===== config.mk =====
export PLATFORM = ihp-sg13g2
export DESIGN_NAME = data_mem_dump_arbiter_flat
export DESIGN_NICKNAME = d
export VERILOG_FILES = /design/src/rtl/data_mem_dump_arbiter_if.sv /design/src/rtl/data_mem_dump_arbiter.sv /design/src/flat_wrapper.sv
export SDC_FILE = /design/constraint.sdc
export NUM_CORES = 1
export LEC_CHECK = 0
export ABC_CLOCK_PERIOD_IN_PS = 1200
export BUFFER_PORTS_ARGS = -buffer_cell sg13g2_buf_2
export CORE_MARGIN = 35
export CORE_UTILIZATION = 39
export DETAILED_ROUTE_END_ITERATION = 16
export PLACE_DENSITY = 0.78
export SETUP_SLACK_MARGIN = 0.1
export SLEW_MARGIN = 20
export SYNTH_ARGS = -nofsm -noshare
export SYNTH_HDL_FRONTEND = slang
export SYNTH_SLANG_ARGS = --single-unit
export TNS_END_PERCENT = 1

===== constraint.sdc =====
create_clock -name i_clk -period 1.2 [get_ports i_clk]
set_clock_uncertainty 0.2 [all_clocks]
set_input_delay 0.12 -clock i_clk [delete_from_list [all_inputs] [get_ports i_clk]]
set_output_delay 0.12 -clock i_clk [all_outputs]
set_load 0.01 [all_outputs]

===== src/rtl/data_mem_dump_arbiter_if.sv =====
// +--------------------------------------------------------------------------+
// | data_mem_dump_arbiter_if                                                 |
// | Pipeline, memory-port and dump-stream signals of the data-memory arbiter.|
// | Revision: 1.0                                                            |
// +--------------------------------------------------------------------------+
`default_nettype none

interface data_mem_dump_arbiter_if #(
   parameter int LEN         = 32,
   parameter int NB_ADDR_MEM = 11
);
   logic [LEN-1:0]         i_pipe_addr;
   logic [LEN-1:0]         i_pipe_wdata;
   logic                   i_pipe_mem_read;
   logic                   i_pipe_mem_write;
   logic [LEN-1:0]         o_pipe_rdata;
   logic                   i_halted;
   logic                   i_dump_start;
   logic [NB_ADDR_MEM-1:0] o_mem_addr;
   logic [LEN-1:0]         o_mem_wdata;
   logic                   o_mem_wea;
   logic                   o_mem_ena;
   logic [LEN-1:0]         i_mem_rdata;
   logic [LEN-1:0]         o_dump_data;
   logic                   o_dump_valid;
   logic                   i_dump_ready;
   logic                   o_dump_busy;
   logic                   o_dump_done;
   logic                   o_dump_abort;

   // Arbiter side.
   modport slave (
      input  i_pipe_addr, i_pipe_wdata, i_pipe_mem_read, i_pipe_mem_write,
      input  i_halted, i_dump_start, i_mem_rdata, i_dump_ready,
      output o_pipe_rdata, o_mem_addr, o_mem_wdata, o_mem_wea, o_mem_ena,
      output o_dump_data, o_dump_valid, o_dump_busy, o_dump_done, o_dump_abort
   );

   // Environment side: pipeline, memory and debug unit.
   modport master (
      output i_pipe_addr, i_pipe_wdata, i_pipe_mem_read, i_pipe_mem_write,
      output i_halted, i_dump_start, i_mem_rdata, i_dump_ready,
      input  o_pipe_rdata, o_mem_addr, o_mem_wdata, o_mem_wea, o_mem_ena,
      input  o_dump_data, o_dump_valid, o_dump_busy, o_dump_done, o_dump_abort
   );
endinterface

`default_nettype wire


===== src/rtl/data_mem_dump_arbiter.sv =====
// +--------------------------------------------------------------------------+
// | data_mem_dump_arbiter                                                    |
// | Shares the MEM-stage data memory port between the pipeline and a debug   |
// | dump sequencer. Define DUMP_ADDR_TAG_EN to send address/data pairs.      |
// | Revision: 1.0                                                            |
// +--------------------------------------------------------------------------+
`default_nettype none

module data_mem_dump_arbiter #(
   parameter int LEN         = 32,
   parameter int NB_ADDR_MEM = 11,
   parameter int DUMP_WORDS  = 2048
) (
   input  logic                     i_clk,
   input  logic                     i_rst,
   data_mem_dump_arbiter_if.slave   bus
);

   localparam logic [NB_ADDR_MEM-1:0] LAST_ADDR = NB_ADDR_MEM'(DUMP_WORDS - 1);

   typedef enum logic [2:0] {
      ST_IDLE      = 3'd0,
      ST_WAIT_HALT = 3'd1,
      ST_ISSUE     = 3'd2,
      ST_CAPTURE   = 3'd3,
      ST_SEND      = 3'd4,
      ST_DONE      = 3'd5
`ifdef DUMP_ADDR_TAG_EN
      ,ST_SEND_ADDR = 3'd6
`endif
   } state_t;

   state_t                 state_q;
   logic [NB_ADDR_MEM-1:0] cnt_q;
   logic [LEN-1:0]         dump_data_q;
   logic                   valid_q;
   logic                   busy_q;
   logic                   done_q;
   logic                   abort_q;
`ifdef DUMP_ADDR_TAG_EN
   logic [LEN-1:0]         word_q;
`endif

   logic seq_owns;
   logic unused_pipe_addr_hi;

   assign seq_owns            = (state_q != ST_IDLE) && (state_q != ST_WAIT_HALT);
   assign unused_pipe_addr_hi = ^bus.i_pipe_addr[LEN-1:NB_ADDR_MEM];

   // Pipeline path is purely combinational so the MEM stage sees no extra latency.
   assign bus.o_mem_addr   = seq_owns ? cnt_q : bus.i_pipe_addr[NB_ADDR_MEM-1:0];
   assign bus.o_mem_wdata  = seq_owns ? '0 : bus.i_pipe_wdata;
   assign bus.o_mem_wea    = seq_owns ? 1'b0 : bus.i_pipe_mem_write;
   assign bus.o_mem_ena    = seq_owns ? (state_q == ST_ISSUE)
                                      : (bus.i_pipe_mem_read | bus.i_pipe_mem_write);
   assign bus.o_pipe_rdata = bus.i_mem_rdata;

   assign bus.o_dump_data  = dump_data_q;
   assign bus.o_dump_valid = valid_q;
   assign bus.o_dump_busy  = busy_q;
   assign bus.o_dump_done  = done_q;
   assign bus.o_dump_abort = abort_q;

   always_ff @(posedge i_clk or negedge i_rst) begin
      if (!i_rst) begin
         state_q     <= ST_IDLE;
         cnt_q       <= '0;
         dump_data_q <= '0;
         valid_q     <= 1'b0;
         busy_q      <= 1'b0;
         done_q      <= 1'b0;
         abort_q     <= 1'b0;
`ifdef DUMP_ADDR_TAG_EN
         word_q      <= '0;
`endif
      end else begin
         done_q  <= 1'b0;
         abort_q <= 1'b0;
         case (state_q)
            ST_IDLE: begin
               if (bus.i_dump_start) begin
                  state_q <= ST_WAIT_HALT;
                  cnt_q   <= '0;
                  busy_q  <= 1'b1;
               end
            end
            ST_WAIT_HALT: begin
               if (bus.i_halted) begin
                  state_q <= ST_ISSUE;
               end
            end
            ST_ISSUE: begin
               if (!bus.i_halted) begin
                  state_q <= ST_IDLE;
                  busy_q  <= 1'b0;
                  abort_q <= 1'b1;
               end else begin
                  state_q <= ST_CAPTURE;
               end
            end
            ST_CAPTURE: begin
               if (!bus.i_halted) begin
                  state_q <= ST_IDLE;
                  busy_q  <= 1'b0;
                  abort_q <= 1'b1;
               end else begin
                  valid_q <= 1'b1;
`ifdef DUMP_ADDR_TAG_EN
                  word_q      <= bus.i_mem_rdata;
                  dump_data_q <= LEN'(cnt_q);
                  state_q     <= ST_SEND_ADDR;
`else
                  dump_data_q <= bus.i_mem_rdata;
                  state_q     <= ST_SEND;
`endif
               end
            end
`ifdef DUMP_ADDR_TAG_EN
            ST_SEND_ADDR: begin
               if (!bus.i_halted) begin
                  state_q <= ST_IDLE;
                  valid_q <= 1'b0;
                  busy_q  <= 1'b0;
                  abort_q <= 1'b1;
               end else if (bus.i_dump_ready) begin
                  // Valid stays high: the data word follows the address tag back to back.
                  dump_data_q <= word_q;
                  state_q     <= ST_SEND;
               end
            end
`endif
            ST_SEND: begin
               if (!bus.i_halted) begin
                  state_q <= ST_IDLE;
                  valid_q <= 1'b0;
                  busy_q  <= 1'b0;
                  abort_q <= 1'b1;
               end else if (bus.i_dump_ready) begin
                  valid_q <= 1'b0;
                  if (cnt_q == LAST_ADDR) begin
                     state_q <= ST_DONE;
                     done_q  <= 1'b1;
                  end else begin
                     cnt_q   <= cnt_q + NB_ADDR_MEM'(1);
                     state_q <= ST_ISSUE;
                  end
               end
            end
            ST_DONE: begin
               state_q <= ST_IDLE;
               busy_q  <= 1'b0;
            end
            default: begin
               state_q <= ST_IDLE;
               valid_q <= 1'b0;
               busy_q  <= 1'b0;
            end
         endcase
      end
   end

endmodule

`default_nettype wire


===== src/flat_wrapper.sv =====
// flat-port wrapper written by rule: the top's interface ports become plain ports
module data_mem_dump_arbiter_flat 
#(
   parameter int LEN         = 32,
   parameter int NB_ADDR_MEM = 11,
   parameter int DUMP_WORDS  = 2048
)
  (i_clk, i_rst, bus_i_pipe_addr, bus_i_pipe_wdata, bus_i_pipe_mem_read, bus_i_pipe_mem_write, bus_i_halted, bus_i_dump_start, bus_i_mem_rdata, bus_i_dump_ready, bus_o_pipe_rdata, bus_o_mem_addr, bus_o_mem_wdata, bus_o_mem_wea, bus_o_mem_ena, bus_o_dump_data, bus_o_dump_valid, bus_o_dump_busy, bus_o_dump_done, bus_o_dump_abort);
  data_mem_dump_arbiter_if #(.LEN(LEN), .NB_ADDR_MEM(NB_ADDR_MEM)) bus_i ();
  input  logic i_clk;
  input  logic i_rst;
  input wire logic [$bits(bus_i.i_pipe_addr)-1:0] bus_i_pipe_addr;
  input wire logic [$bits(bus_i.i_pipe_wdata)-1:0] bus_i_pipe_wdata;
  input wire logic [$bits(bus_i.i_pipe_mem_read)-1:0] bus_i_pipe_mem_read;
  input wire logic [$bits(bus_i.i_pipe_mem_write)-1:0] bus_i_pipe_mem_write;
  input wire logic [$bits(bus_i.i_halted)-1:0] bus_i_halted;
  input wire logic [$bits(bus_i.i_dump_start)-1:0] bus_i_dump_start;
  input wire logic [$bits(bus_i.i_mem_rdata)-1:0] bus_i_mem_rdata;
  input wire logic [$bits(bus_i.i_dump_ready)-1:0] bus_i_dump_ready;
  output wire logic [$bits(bus_i.o_pipe_rdata)-1:0] bus_o_pipe_rdata;
  output wire logic [$bits(bus_i.o_mem_addr)-1:0] bus_o_mem_addr;
  output wire logic [$bits(bus_i.o_mem_wdata)-1:0] bus_o_mem_wdata;
  output wire logic [$bits(bus_i.o_mem_wea)-1:0] bus_o_mem_wea;
  output wire logic [$bits(bus_i.o_mem_ena)-1:0] bus_o_mem_ena;
  output wire logic [$bits(bus_i.o_dump_data)-1:0] bus_o_dump_data;
  output wire logic [$bits(bus_i.o_dump_valid)-1:0] bus_o_dump_valid;
  output wire logic [$bits(bus_i.o_dump_busy)-1:0] bus_o_dump_busy;
  output wire logic [$bits(bus_i.o_dump_done)-1:0] bus_o_dump_done;
  output wire logic [$bits(bus_i.o_dump_abort)-1:0] bus_o_dump_abort;
  assign bus_i.i_pipe_addr = bus_i_pipe_addr;
  assign bus_i.i_pipe_wdata = bus_i_pipe_wdata;
  assign bus_i.i_pipe_mem_read = bus_i_pipe_mem_read;
  assign bus_i.i_pipe_mem_write = bus_i_pipe_mem_write;
  assign bus_i.i_halted = bus_i_halted;
  assign bus_i.i_dump_start = bus_i_dump_start;
  assign bus_i.i_mem_rdata = bus_i_mem_rdata;
  assign bus_i.i_dump_ready = bus_i_dump_ready;
  assign bus_o_pipe_rdata = bus_i.o_pipe_rdata;
  assign bus_o_mem_addr = bus_i.o_mem_addr;
  assign bus_o_mem_wdata = bus_i.o_mem_wdata;
  assign bus_o_mem_wea = bus_i.o_mem_wea;
  assign bus_o_mem_ena = bus_i.o_mem_ena;
  assign bus_o_dump_data = bus_i.o_dump_data;
  assign bus_o_dump_valid = bus_i.o_dump_valid;
  assign bus_o_dump_busy = bus_i.o_dump_busy;
  assign bus_o_dump_done = bus_i.o_dump_done;
  assign bus_o_dump_abort = bus_i.o_dump_abort;
  data_mem_dump_arbiter #(.LEN(LEN), .NB_ADDR_MEM(NB_ADDR_MEM), .DUMP_WORDS(DUMP_WORDS)) u_core (.i_clk(i_clk), .i_rst(i_rst), .bus(bus_i));
endmodule

==> run summary, run 1 <==
The flow ran to the end, but the final reports show violations. The final reports fail on setup timing. Based on the critical path, the design can be clocked at up to about 770 MHz.

The total overflow reported by the global router came out at 0. The setup path with the least slack is of type flop to output pin. STA classifies the critical path endpoint as an output pin. The top-area cell type share of the netlist area came out at 49.6%.

The number of placed cells counting well taps is 499. Among the stages of the critical path, the cell type that occurs most often is sg13g2_buf_8. The source-to-sink clock delay at the later pin of the worst-skew pair came out at 0.23 ns. The y dimension of the die is 182 µm. The number of iterations in the first detailed-routing pass is 4. The initial antenna violation count is 0.

In this run the tightest slew margin relative to its limit is 89.9%. The total power consumption of the routed design is 7560 µW. The CTS H-tree depth is 3. The total of fill cells in the finished design came out at 612. The worst-case vdd ir drop is 12800 µV. The post-synthesis register bit count came out at 50.

By area the synthesized netlist is led by sg13g2_dfrbpq_1 50%, sg13g2_mux2_1 14%, sg13g2_and2_1 6.3%. The total I/O pin count came out at about 220. Entering global routing, the biggest net connects 9 pins. After detailed routing, the wire length on Metal2 is 11100 µm. From synthesis to final layout, the design area changed by 60.1%. The core box area is 12300 µm².

The routed length on Metal3 is 7180 µm. The count of clock tree sinks is 50. The count of different cell masters after synthesis came out at 27. The count of nets left with antenna violations after detail routing is 0. Synthesis produced 291 cells. Counting along the longest clock path gives a buffer depth of 2. The max-slew violation count is 0. The part of the cycle the worst path needs is 108%. The clock tree from TritonCTS is built. The tool flagged a number of max-cap violations equal to 0.

The tree is rooted in a sg13g2_buf_4. The width of the die is 182 µm. The total power per unit cell area came out at 956 nW/µm². The total half-perimeter wirelength after legalization and detailed placement came out at 15000 µm. The floorplan step defined a die boundary enclosing 33300 µm². The finished layout holds ~560 standard cells, fillers aside.

The net count of the mapped netlist is 394. The kind of cell with the highest combined delay on the critical path is buffers and inverters. STA classifies the critical path startpoint as a flop.

The wire length of the first global-routing pass came out at about 25000 µm. The final net count is between 600 and 700. The all-layer global routing usage is 7.08%. The Metal4 layer wire length in the routed design came out at 410 µm. For this run, the leading register cell type out of synthesis is sg13g2_dfrbpq_1.

The number of vias per cell is 5.28. Setup repair after global routing could not meet its margin everywhere. The cell taking the most area after synthesis is sg13g2_dfrbpq_1. Routability-driven placement finished with a final weighted congestion of between 0.6 and 0.7.

The setup check on the worst reg-to-reg path leaves a slack of -0.04 ns. The signal on the critical path passes through nor2_2, buf_8, buf_8, mux2_1, buf_2. The starting density of the core came out at 40.1%. The max-fanout violation count is 0.

The class of the most critical hold timing path is input port to flop. In this design, the stage delay of the slowest critical-path cell is 0.21 ns. After layout, the minimum clock period comes to ~1.3 ns.

The number of tap instances came out at 0. For this run, the number of Yosys warnings is 1. The leakage power is 0.346 µW. Clock tree synthesis inserted a total of 9 buffers. The fraction of final layout cells with drive strength greater than 1 came out at approximately 46%. In the routed design, unresolved DRC markers number 0. The final-report hold violation count came out at 0. The critical path buffer and inverter count is 3. The worst-path cell with the longest stage delay is sg13g2_dfrbpq_2. The via count of the first global-routing pass was 2926.

The via count of the routed design is 2928. After synthesis, the most frequently instantiated cells are 50 x sg13g2_dfrbpq_1, 39 x sg13g2_mux2_1, 38 x sg13g2_buf_1. After clock tree synthesis, the clock-pin slew on the worst setup and hold paths is 0.05 ns. Yosys instantiated no cell more often than sg13g2_dfrbpq_1. The netlist area before placement came out at 4940 µm².

The count of input and output buffers is between 150 and 200. The setup slack at placement came out at -0.0489 ns. The wire length after detailed routing is 18700 µm.

The mean routed wirelength per cell came out at 33.6 µm. The final worst-path setup slack is -0.0952 ns. The number of cell rows came out at 29. The mean cell area of the mapped netlist came out at 17.0 µm². The required time of the worst setup path is ~0.9 ns. The first routing iteration left 107 violations. The sequential cell area fraction in the yosys report came out at 49.6%. Of all nets on the critical path, the largest fanout is 7. The antenna diode count is 0. STA puts the critical path data arrival time at 0.98 ns.

The final number of setup-violating endpoints came out at 48. The transition time at the pin with the least slew margin is 0.253 ns.
-- path summary, 6_finish.rpt --
path	start	end	cells after the start
worst min register to register	u_core.bus.o_dump_valid	u_core.bus.o_dump_valid	1
worst min-delay path	bus_i_dump_ready	u_core.state_q[1]	4
max in group asynchronous	i_rst	u_core.bus.o_dump_abort	3
min in group asynchronous	i_rst	u_core.bus.o_dump_data[6]	2
worst max register to register	u_core.state_q[2]	u_core.cnt_q[4]	8
worst max-delay path	u_core.state_q[1]	bus_o_mem_addr[7]	5
-- power breakdown --
group	total [µW]	switching (µW)	internal (µW)
logic	3510	1570	1940
registers	3360	221	3140
clock network	687	385	302
total	7560	2180	5380
-- worst min-delay path: stages --
cell	delay, ns
sg13g2_buf_2	0.08
sg13g2_o21ai_1	0.07
sg13g2_a22oi_1	0.09
sg13g2_a21oi_1	0.06
-- metrics by stage --
step                      TNS [ns]  hold slack [ns]  utilization [%]  instance area [µm²]
after floorplan                  0           0.0170                -                 4950
after CTS                    -2.37          0.00935             63.5                 7820
after global placement      -0.122           0.0991             56.4                 6950
final                        -1.87           0.0286             64.2                 7900
after detailed placement    -0.373            0.102             56.4                 6950
after global routing         -6.08           0.0197             64.2                 7900
-- layout make-up --
type	instances	area [µm²]	share of cell area [%]
inverter	8	45.4	0.574
multi-input combinational	186	2100	26.6
sequential	50	2450	31.1
timing repair buffer	295	3130	39.6
clock buffer	10	138	1.74
clock inverter	6	32.7	0.413
-- sequential cells by signal, summed over array words and instances (netlist names) --
signal	cells
u_core.bus.o_dump_abort	1
u_core.bus.o_dump_done	1
u_core.state_q	3
u_core.bus.o_dump_busy	1
u_core.bus.o_dump_data	32
u_core.cnt_q	11
u_core.bus.o_dump_valid	1
-- logic make-up (layout without fill, tap and decap cells) --
kind of cell           count (synthesis)  count (layout)  synth area share, %
buffers and inverters                 55             319                 8.79
AO/OA/AOI/OAI                         40              40                 7.68
multiplexers                          40              40                 14.7
AND/OR/NAND/NOR                      106             106                 19.2
flip-flops                            50              50                 49.6
-- cells in the final DEF, fill, tap and decap left out, types with 13 or more instances in the layout --
cell type / Yosys / layout
sg13g2_dlygate4sd3_1: 0 / 35
sg13g2_dfrbpq_1: 50 / 47
sg13g2_buf_4: 6 / 14
sg13g2_and2_1: 34 / 33
sg13g2_mux2_1: 39 / 39
sg13g2_buf_8: 0 / 14
sg13g2_buf_2: 3 / 204
sg13g2_a21oi_1: 14 / 14
sg13g2_inv_1: 8 / 13
sg13g2_o21ai_1: 19 / 19
sg13g2_nand2_1: 23 / 22
sg13g2_buf_1: 38 / 37
-- metal layers --
| metal | part of all wire, % | vias to the layer above | global-route usage [%] |
|---|---|---|---|
| Metal5 | 0.027 | - | 0 |
| Metal4 | 2.2 | 2 | 0.481 |
| Metal3 | 39 | 43 | 9.79 |
| Metal2 | 59 | 1366 | 19.1 |
| Metal1 | - | 1517 | - |
-- what timing repair did --
item	CTS	global route
endpoints found under the setup margin	95	95
pin swaps	11	13
gates cloned	0	0
hold buffers	35	0
setup buffers	4	1
resized for setup	17	11
hold endpoints to repair	37	0
No activity file was read; power rests on OpenSTA's default activity.
==> run 2: changes to the inputs <==
--- a/config.mk
+++ b/config.mk
@@ -13,2 +13,3 @@
 export PLACE_DENSITY = 0.78
+export REMOVE_ABC_BUFFERS = 1
 export SETUP_SLACK_MARGIN = 0.1
==> constraint.sdc (replaced) <==
create_clock -name i_clk -period 1.2 [get_ports i_clk]
set_clock_uncertainty 0.2 [all_clocks]
set_input_delay 0 -clock i_clk [delete_from_list [all_inputs] [get_ports i_clk]]
set_output_delay 0 -clock i_clk [all_outputs]
set_load 0.01 [all_outputs]
==> run 2 against run 1 <==
Compared with the run above:
- the flow finishes with violations (hold timing, setup timing)
- sequential cell count is the same
- clock power shrank 2%
- register-to-register slack gained 0.04 ns
- combinational power shrank 5%
- die area is the same
- sequential power is essentially flat
- global-route usage is essentially flat
- hold slack lost 0.13 ns
- via count shrank 1.4%
- critical path type unchanged
==> run summary, run 2 (synthesized netlist as in run 1, its figures left out) <==
The flow ran to the end, but the final reports show violations. The final reports fail on hold timing, setup timing. The clock-pin slew on the worst setup and hold paths is 0.05 ns. The floorplan die area came out at approximately 33000 µm². The number of tap instances came out at 0. Relative to the synthesized area, the layout overhead comes to 57.8%. The max-fanout violation count came to 0. The antenna diode count came out at 0.

Setup repair after global routing could not meet its margin everywhere. The layout has 648 filler cells. The root buffer cell chosen for the clock tree is sg13g2_buf_4.

The number of buffers added by the clock tree synthesis step is 9. After the last flow step, the layout net total stands at 646. The clock tree synthesis step divided the H-tree into 3 levels.

The first global-routing pass estimated approximately 25000 µm of wire. The maximum number of pins on one net before global-route repair came out at 9. In the final layout, flip-flops and latches occupy 2450 µm².

For this design the ratio of total power to cell area is 950 nW/µm². On the worst path, the slowest cell contributes a delay of 0.22 ns. TritonCTS built the clock tree. The final worst-path setup slack came out at -0.0469 ns. For this configuration, the core starts out at a cell density of 40.1%. The number of vias per cell is around 5.3. The fraction of final layout cells with drive strength greater than 1 is 44.4%.

Hold repair after CTS inserted 36 buffers. In this run the worst hold path is classified as input port to flop. The slowest stage of the critical path belongs to the cell sg13g2_dfrbpq_2. Global routing used 7.09% of the available tracks across all layers.

216 I/O pins were placed. The via count of the first global-routing pass came out at 2895. The setup check on the worst reg-to-reg path leaves a slack of 0 ns.

The peak clock frequency supported by timing came out at 802 MHz. The worst-case reg-to-reg path depth is 6. Summed over all failing endpoints, the final setup total negative slack is -0.687 ns. The number of instances on the worst hold path came out at 4. The worst setup path is of the flop to output pin kind.

STA classifies the critical path startpoint as a flop. The width of the die came out at 182 µm. The endpoint identified for the worst register-to-register timing path is u_core.cnt_q[4]. The buffer depth of the longest clock path came out at 2.

The critical path buffer and inverter count came out at 4. The area of all placed cells without fillers is 7790 µm². The worst-case vdd ir drop is 7290 µV.

The leading cell type in the layout, fill and taps excluded is sg13g2_buf_2. The leakage power is 0.345 µW. Once placement finished, the instance area stood at 6810 µm².

The data arrival time of the worst path came out at about 1.1 ns. The core box area came out at 12300 µm². The number of maximum-capacitance constraint violations came out at 0. The part of the cycle the worst path needs is 104%. The final-report hold violation count was 11.

The worst setup path is captured at an output pin. The tightest hold margin is -0.0995 ns. Wires add up to 18400 µm. Walking the worst path, the cells encountered are buf_8, nor2_2, buf_8, buf_8, mux2_2, buf_8.

The initial antenna violation count is 0. The transition time at the pin with the least slew margin came out at 0.236 ns. In this run, the number of DRC markers left after iteration 0 of detailed routing was between 100 and 150. The detailed-route DRC error count came out at 0.

The number of iterations in the first detailed-routing pass came out at 4. The total stage count of the critical path came out at 6. The routed design could run at a clock period as short as 1.25 ns. In the layout the commonest cells are 201 x sg13g2_buf_2, 48 x sg13g2_dfrbpq_1, 39 x sg13g2_mux2_1, 36 x sg13g2_dlygate4sd3_1, 35 x sg13g2_buf_1.

The mean routed wirelength per cell came out at 33.6 µm. The register with the most flip-flops in the layout has 32 of them. The beginning of the worst register-to-register path is u_core.cnt_q[7].

Counting stages on the worst path, the most repeated cell is sg13g2_buf_8. The area used by multi-input combinational logic came out at around 2100 µm². The cell family contributing the most delay on the critical path is buffers and inverters. The number of cell rows is 29. The max-slew violation count came out at 0. The HPWL after detailed placement is 15100 µm. The count of clock tree sinks came out at 50. The weighted congestion at the end of routability-driven global placement is 0.532. The y dimension of the die came out at 182 µm. Tracing the worst setup path back leads to its startpoint at u_core.state_q[1].

The headroom to the max-slew limit came out at slightly above 90%. Port buffering added 194 buffers. For the worst setup path, the data required time is 1.00 ns. The count of nets left with antenna violations after detail routing came out at 0. The worst setup path endpoint is bus_o_mem_addr[2]. The final number of setup-violating endpoints came out at 26. At the later pin of the worst-skew pair, clock insertion delay measures 0.23 ns. The biggest fanout along the worst timing path is 6. Summing over every cut layer, the via total after detailed routing is 2888. The total overflow reported by the global router came out at 0.
[run 2: tightest hold or removal path, cell delays in order]
cell            delay, ns
sg13g2_buf_2         0.09
sg13g2_nor2b_1       0.10
sg13g2_nand2_1       0.04
sg13g2_o21ai_1       0.05
[run 2: worst min path at each step]
stage	startpoint	endpoint	slack (ns)
after floorplan	bus_i_mem_rdata[0]	bus_o_pipe_rdata[0]	-0.20
after global placement	bus_i_mem_rdata[23]	bus_o_pipe_rdata[23]	-0.06
after detailed placement	bus_i_mem_rdata[30]	bus_o_pipe_rdata[30]	-0.06
after CTS	bus_i_halted	u_core.bus.o_dump_busy	-0.11
after global routing	bus_i_halted	u_core.state_q[0]	-0.10
final	bus_i_halted	u_core.bus.o_dump_busy	-0.1
[run 2: cell type report]
type / count / share of cell area, %
sequential: 50 / 31.5
timing repair buffer: 288 / 38.8
inverter: 8 / 0.559
clock buffer: 9 / 1.68
clock inverter: 6 / 0.419
multi-input combinational: 186 / 27.0
[run 2: timing repair]
item	4_1_cts	5_1_grt
setup endpoints to repair	92	90
pin swaps	10	9
setup buffers	3	2
resized for setup	24	8
hold endpoints to repair	79	4
[run 2: metal layers]
metal | wire (µm) | vias up | part of all wire, % | global-route usage (%)
Metal1 | - | 1499 | - | -
Metal2 | 12700 | 1328 | 69 | 22.3
Metal3 | 5250 | 59 | 29 | 7.47
Metal4 | 416 | 2 | 2.3 | 0.234
Metal5 | 3 | - | 0.016 | 0
[run 2: power by group]
part | internal, µW | total (µW) | switching (µW)
Combinational | 1830 | 3340 | 1510
Sequential | 3140 | 3380 | 236
Clock | 292 | 676 | 384
[run 2: stage by stage]
step / std cells / power (µW) / utilization (%) / setup slack [ns]
5_1_grt: 547 / 7800 / 63.2 / -0.108
3_5_place_dp: 491 / 6490 / 55.3 / -0.217
2_1_floorplan: 244 / 4730 / - / -0.624
6_report: 547 / 7400 / 63.2 / -0.0469
3_3_place_gp: 490 / 6400 / 55.3 / 0.00814
4_1_cts: 545 / 7410 / 62.7 / -0.0517
==> run 3: changes to the inputs <==
BUFFER_PORTS_ARGS = -buffer_cell sg13g2_buf_4   (was -buffer_cell sg13g2_buf_2)
GPL_ROUTABILITY_DRIVEN = 0   (was unset)
==> run 3 against run 2 <==
Compared with the run above:
- the flow still finishes with violations (hold timing, setup timing)
- register-to-register slack worse by 0.13 ns
- final area is 20% higher
- critical endpoint is now u_core.cnt_q[2]
- maximum frequency is 6.6% lower
- worst setup slack worse by 0.088 ns
- cell count is 2.2% higher
- utilization is 13 points higher
- non-clock buffer count is 12 higher
- clock power is 2% lower
- first-iteration DRC count is 16% higher
- via count is 2.8% higher
- die area stayed put
- global-route usage is 0.39 points higher
- largest cell class unchanged
==> run summary, run 3 (synthesized netlist as in run 1, its figures left out) <==
The switching share of power is 27.4%. Clock tree synthesis selected as its root buffer the cell sg13g2_buf_4. The category of the worst setup path capture point is a flop. The worst hold path begins at bus_i_halted. The category of the worst setup path launch point is a flop. The internal power of the cells totals ~6300 µW.

The tightest hold margin came out at -0.0821 ns. 0 antenna diodes ended up in the layout. The width of the die came out at 182 µm. The kind of cell with the highest combined delay along the critical path is simple AND/OR/NAND/NOR gates. After filler insertion, the fill cell instance count of the layout stands at 486. The leakage power came out at ~0.30 µW. The beginning of the worst register-to-register path is u_core.state_q[1].

The mean routed wirelength per cell is 35.3 µm. Across the run, the number of max-cap violations was 0. Data arrives at the worst endpoint at ~1.2 ns. The number of cell rows came out at 29. The maximum cell stage delay along the critical path came out at 0.21 ns.

The tightest min-delay check is of the input port to flop type. The count of nets left with antenna violations after detail routing came out at 0. The source-to-sink clock delay at the later pin of the worst-skew pair came out at 0.23 ns. The critical path is of the flop to flop type. The area growth from synthesis to layout is 89.0%. The flip-flop count of the largest register, all copies and words added came out at 32. The CTS H-tree depth came out at 3. The floorplan step defined a die boundary enclosing about 33000 µm².

For this configuration, the core starts out at a cell density of 40.1%. The total overflow reported by the global router is 0. In this run the worst path has a maximum fanout of 8. The critical path goes through buf_1, nor2_2, nand4_1, buf_4, buf_2, nor3_1, a21oi_1, o21ai_1. The final-report hold violation count came out at 9. The critical register-to-register path endpoint is u_core.cnt_q[2]. The critical path contains buffers and inverters numbering 3 combined. Data on the critical path is required at its endpoint by 1.10 ns. The part of the cycle the worst path needs is 111%. Setup slack on the critical path of the routed design comes to -0.135 ns. In the routed design, unresolved DRC markers number 0. The switching power of the nets is roughly 2400 µW. Across the VDD grid, the largest voltage drop is between 8000 and 9000 µV.

After legalization and detailed placement, the total HPWL measured 15400 µm. The final reports fail on hold timing, setup timing. The worst-case reg-to-reg path depth came out at 8. The buffer depth of the longest clock path came out at 2.

The count of clock tree sinks came out at 50. Buffers inserted during clock tree synthesis total 9. The top cell types in the final layout, fill and taps aside, are 188 x sg13g2_buf_4, 47 x sg13g2_dfrbpq_1, 43 x sg13g2_dlygate4sd3_1, 39 x sg13g2_mux2_1, 33 x sg13g2_buf_1. The sequential power share came out at 39.4%.

The wire length of the first global-routing pass is roughly 27000 µm. Headroom to the max-slew limit came out at 90.8%. During tapcell insertion the tool placed 0 well taps.

The final net count is roughly 660. The slowest stage of the critical path belongs to the cell sg13g2_dfrbpq_2. The fraction of final layout cells with drive strength greater than 1 is 46.7%.

The total I/O pin count is 216. The instance area after placement is 7850 µm². The y dimension of the die came out at ~180 µm.

The transition time at the pin with the least slew margin came out at 0.231 ns. The via count of the first global-routing pass was 2990. After detailed placement, the design holds a cell count of 493. Dividing total power by cell area gives a power density of between 900 and 1000 nW/µm².

Entering global routing, the biggest net connects 9 pins. The part of the power in the clock network came out at slightly below 8%. In the routed layout, each cell is associated on average with a via count of 5.31. After layout, the design draws a total of 8670 µW. In this run the tool buffered the top-level ports with 194 buffer cells. Setup repair after global routing could not meet its margin everywhere.

The setup slack of the most critical reg-to-reg path is -0.13 ns. The area of all placed cells without fillers came out at 9330 µm². The wire length after detailed routing is 19700 µm.

The final number of setup-violating endpoints is 64. The worst hold endpoint is u_core.bus.o_dump_busy. The max-slew violation count came out at 0. The number of DRC markers after the initial detailed-route iteration came out at roughly 170. The number of iterations in the first detailed-routing pass is 4.

The core box area came out at roughly 12000 µm². The initial antenna violation count was 0. For this run, the total global-route usage over all layers was measured as 7.48%. Clock-pin slew was measured on the worst setup and hold paths at around 0.05 ns. The number of standard cells in the layout, taps in and fillers out is roughly 560. The run finished, with violations left.

The number of instances on the worst hold path came out at 5. The share of power burned in combinational logic came out at 52.9%. The peak clock frequency supported by timing came out at around 750 MHz. Detailed routing inserted a total of 2968 vias. The post-route minimum period is about 1.3 ns. The max-fanout violation count came to 0.

Leaving out fill and tap cells, the most frequent cell in the layout is sg13g2_buf_4. TritonCTS built the clock tree.
==> run 3: cell count changes in the layout (fill, tap and decap cells not counted), sizes merged <==
cell,previous run,this run
dlygate4sd3,36,43
buf,261,266
==> run 3: layout make-up <==
cell class	instances	area (µm²)	share of cell area, %
Sequential cell	50	2450	26.3
Timing Repair Buffer	300	4530	48.5
Inverter	8	43.5	0.467
Clock buffer	9	131	1.40
Clock inverter	6	32.7	0.350
Multi-Input combinational cell	186	2140	22.9
==> run 3: worst max path at each step <==
stage	from	endpoint	slack [ns]	cells after the start
detailed placement	u_core.state_q[1]	u_core.bus.o_dump_data[15]	-0.05	5
finish	u_core.state_q[1]	u_core.cnt_q[2]	-0.13	8
global placement	u_core.state_q[1]	u_core.bus.o_dump_data[9]	0.008	6
CTS	u_core.state_q[1]	bus_o_mem_addr[9]	-0.08	6
floorplan	u_core.state_q[2]	u_core.state_q[1]	-0.62	3
global route	u_core.state_q[1]	u_core.cnt_q[2]	-0.23	8
==> run 3: worst register-to-register path, stage delays in order (launching register included) <==
cell             delay, ns
sg13g2_dfrbpq_2       0.21
sg13g2_buf_1          0.09
sg13g2_nor2_2         0.08
sg13g2_nand4_1        0.18
sg13g2_buf_4          0.15
sg13g2_buf_2          0.10
sg13g2_nor3_1         0.10
sg13g2_a21oi_1        0.05
sg13g2_o21ai_1        0.05
==> run 3: repair_timing <==
action / in CTS / in global routing
endpoints found under the hold margin: 105 / 5
hold buffers: 43 / 1
resized for setup: 44 / 30
pin swaps: 24 / 18
setup buffers: 3 / 5
setup endpoints to repair: 91 / 92
==> run 3: routing by layer <==
layer | GRT usage, % | up-vias | wire length [µm]
Metal5 | 0 | - | 0
Metal4 | 0 | 0 | 415
Metal3 | 7.75 | 64 | 5480
Metal2 | 23.9 | 1370 | 13800
Metal1 | - | 1534 | -
==> run 3: stage by stage <==
step	utilization [%]	setup TNS, ns	worst slack, ns	hold WS, ns
floorplan	-	-36.39	-0.624	-0.200
detailed placement	63.7	-0.984	-0.0529	-0.0651
CTS	73.5	-2.51	-0.0796	0.000557
global placement	63.7	0	0.00835	-0.0660
finish	75.8	-2.54	-0.135	-0.0821
global route	75.8	-6.53	-0.225	-0.0953
==> run 3: power groups by stage <==
stage          sequential [µW]  combinational [µW]  clock [µW]
4_1_cts                   3390                4180         669
2_1_floorplan             3500                1220           0
5_1_grt                   3460                4840         741
6_report                  3410                4590         665
3_5_place_dp              3420                3570           0
3_3_place_gp              3400                3520           0
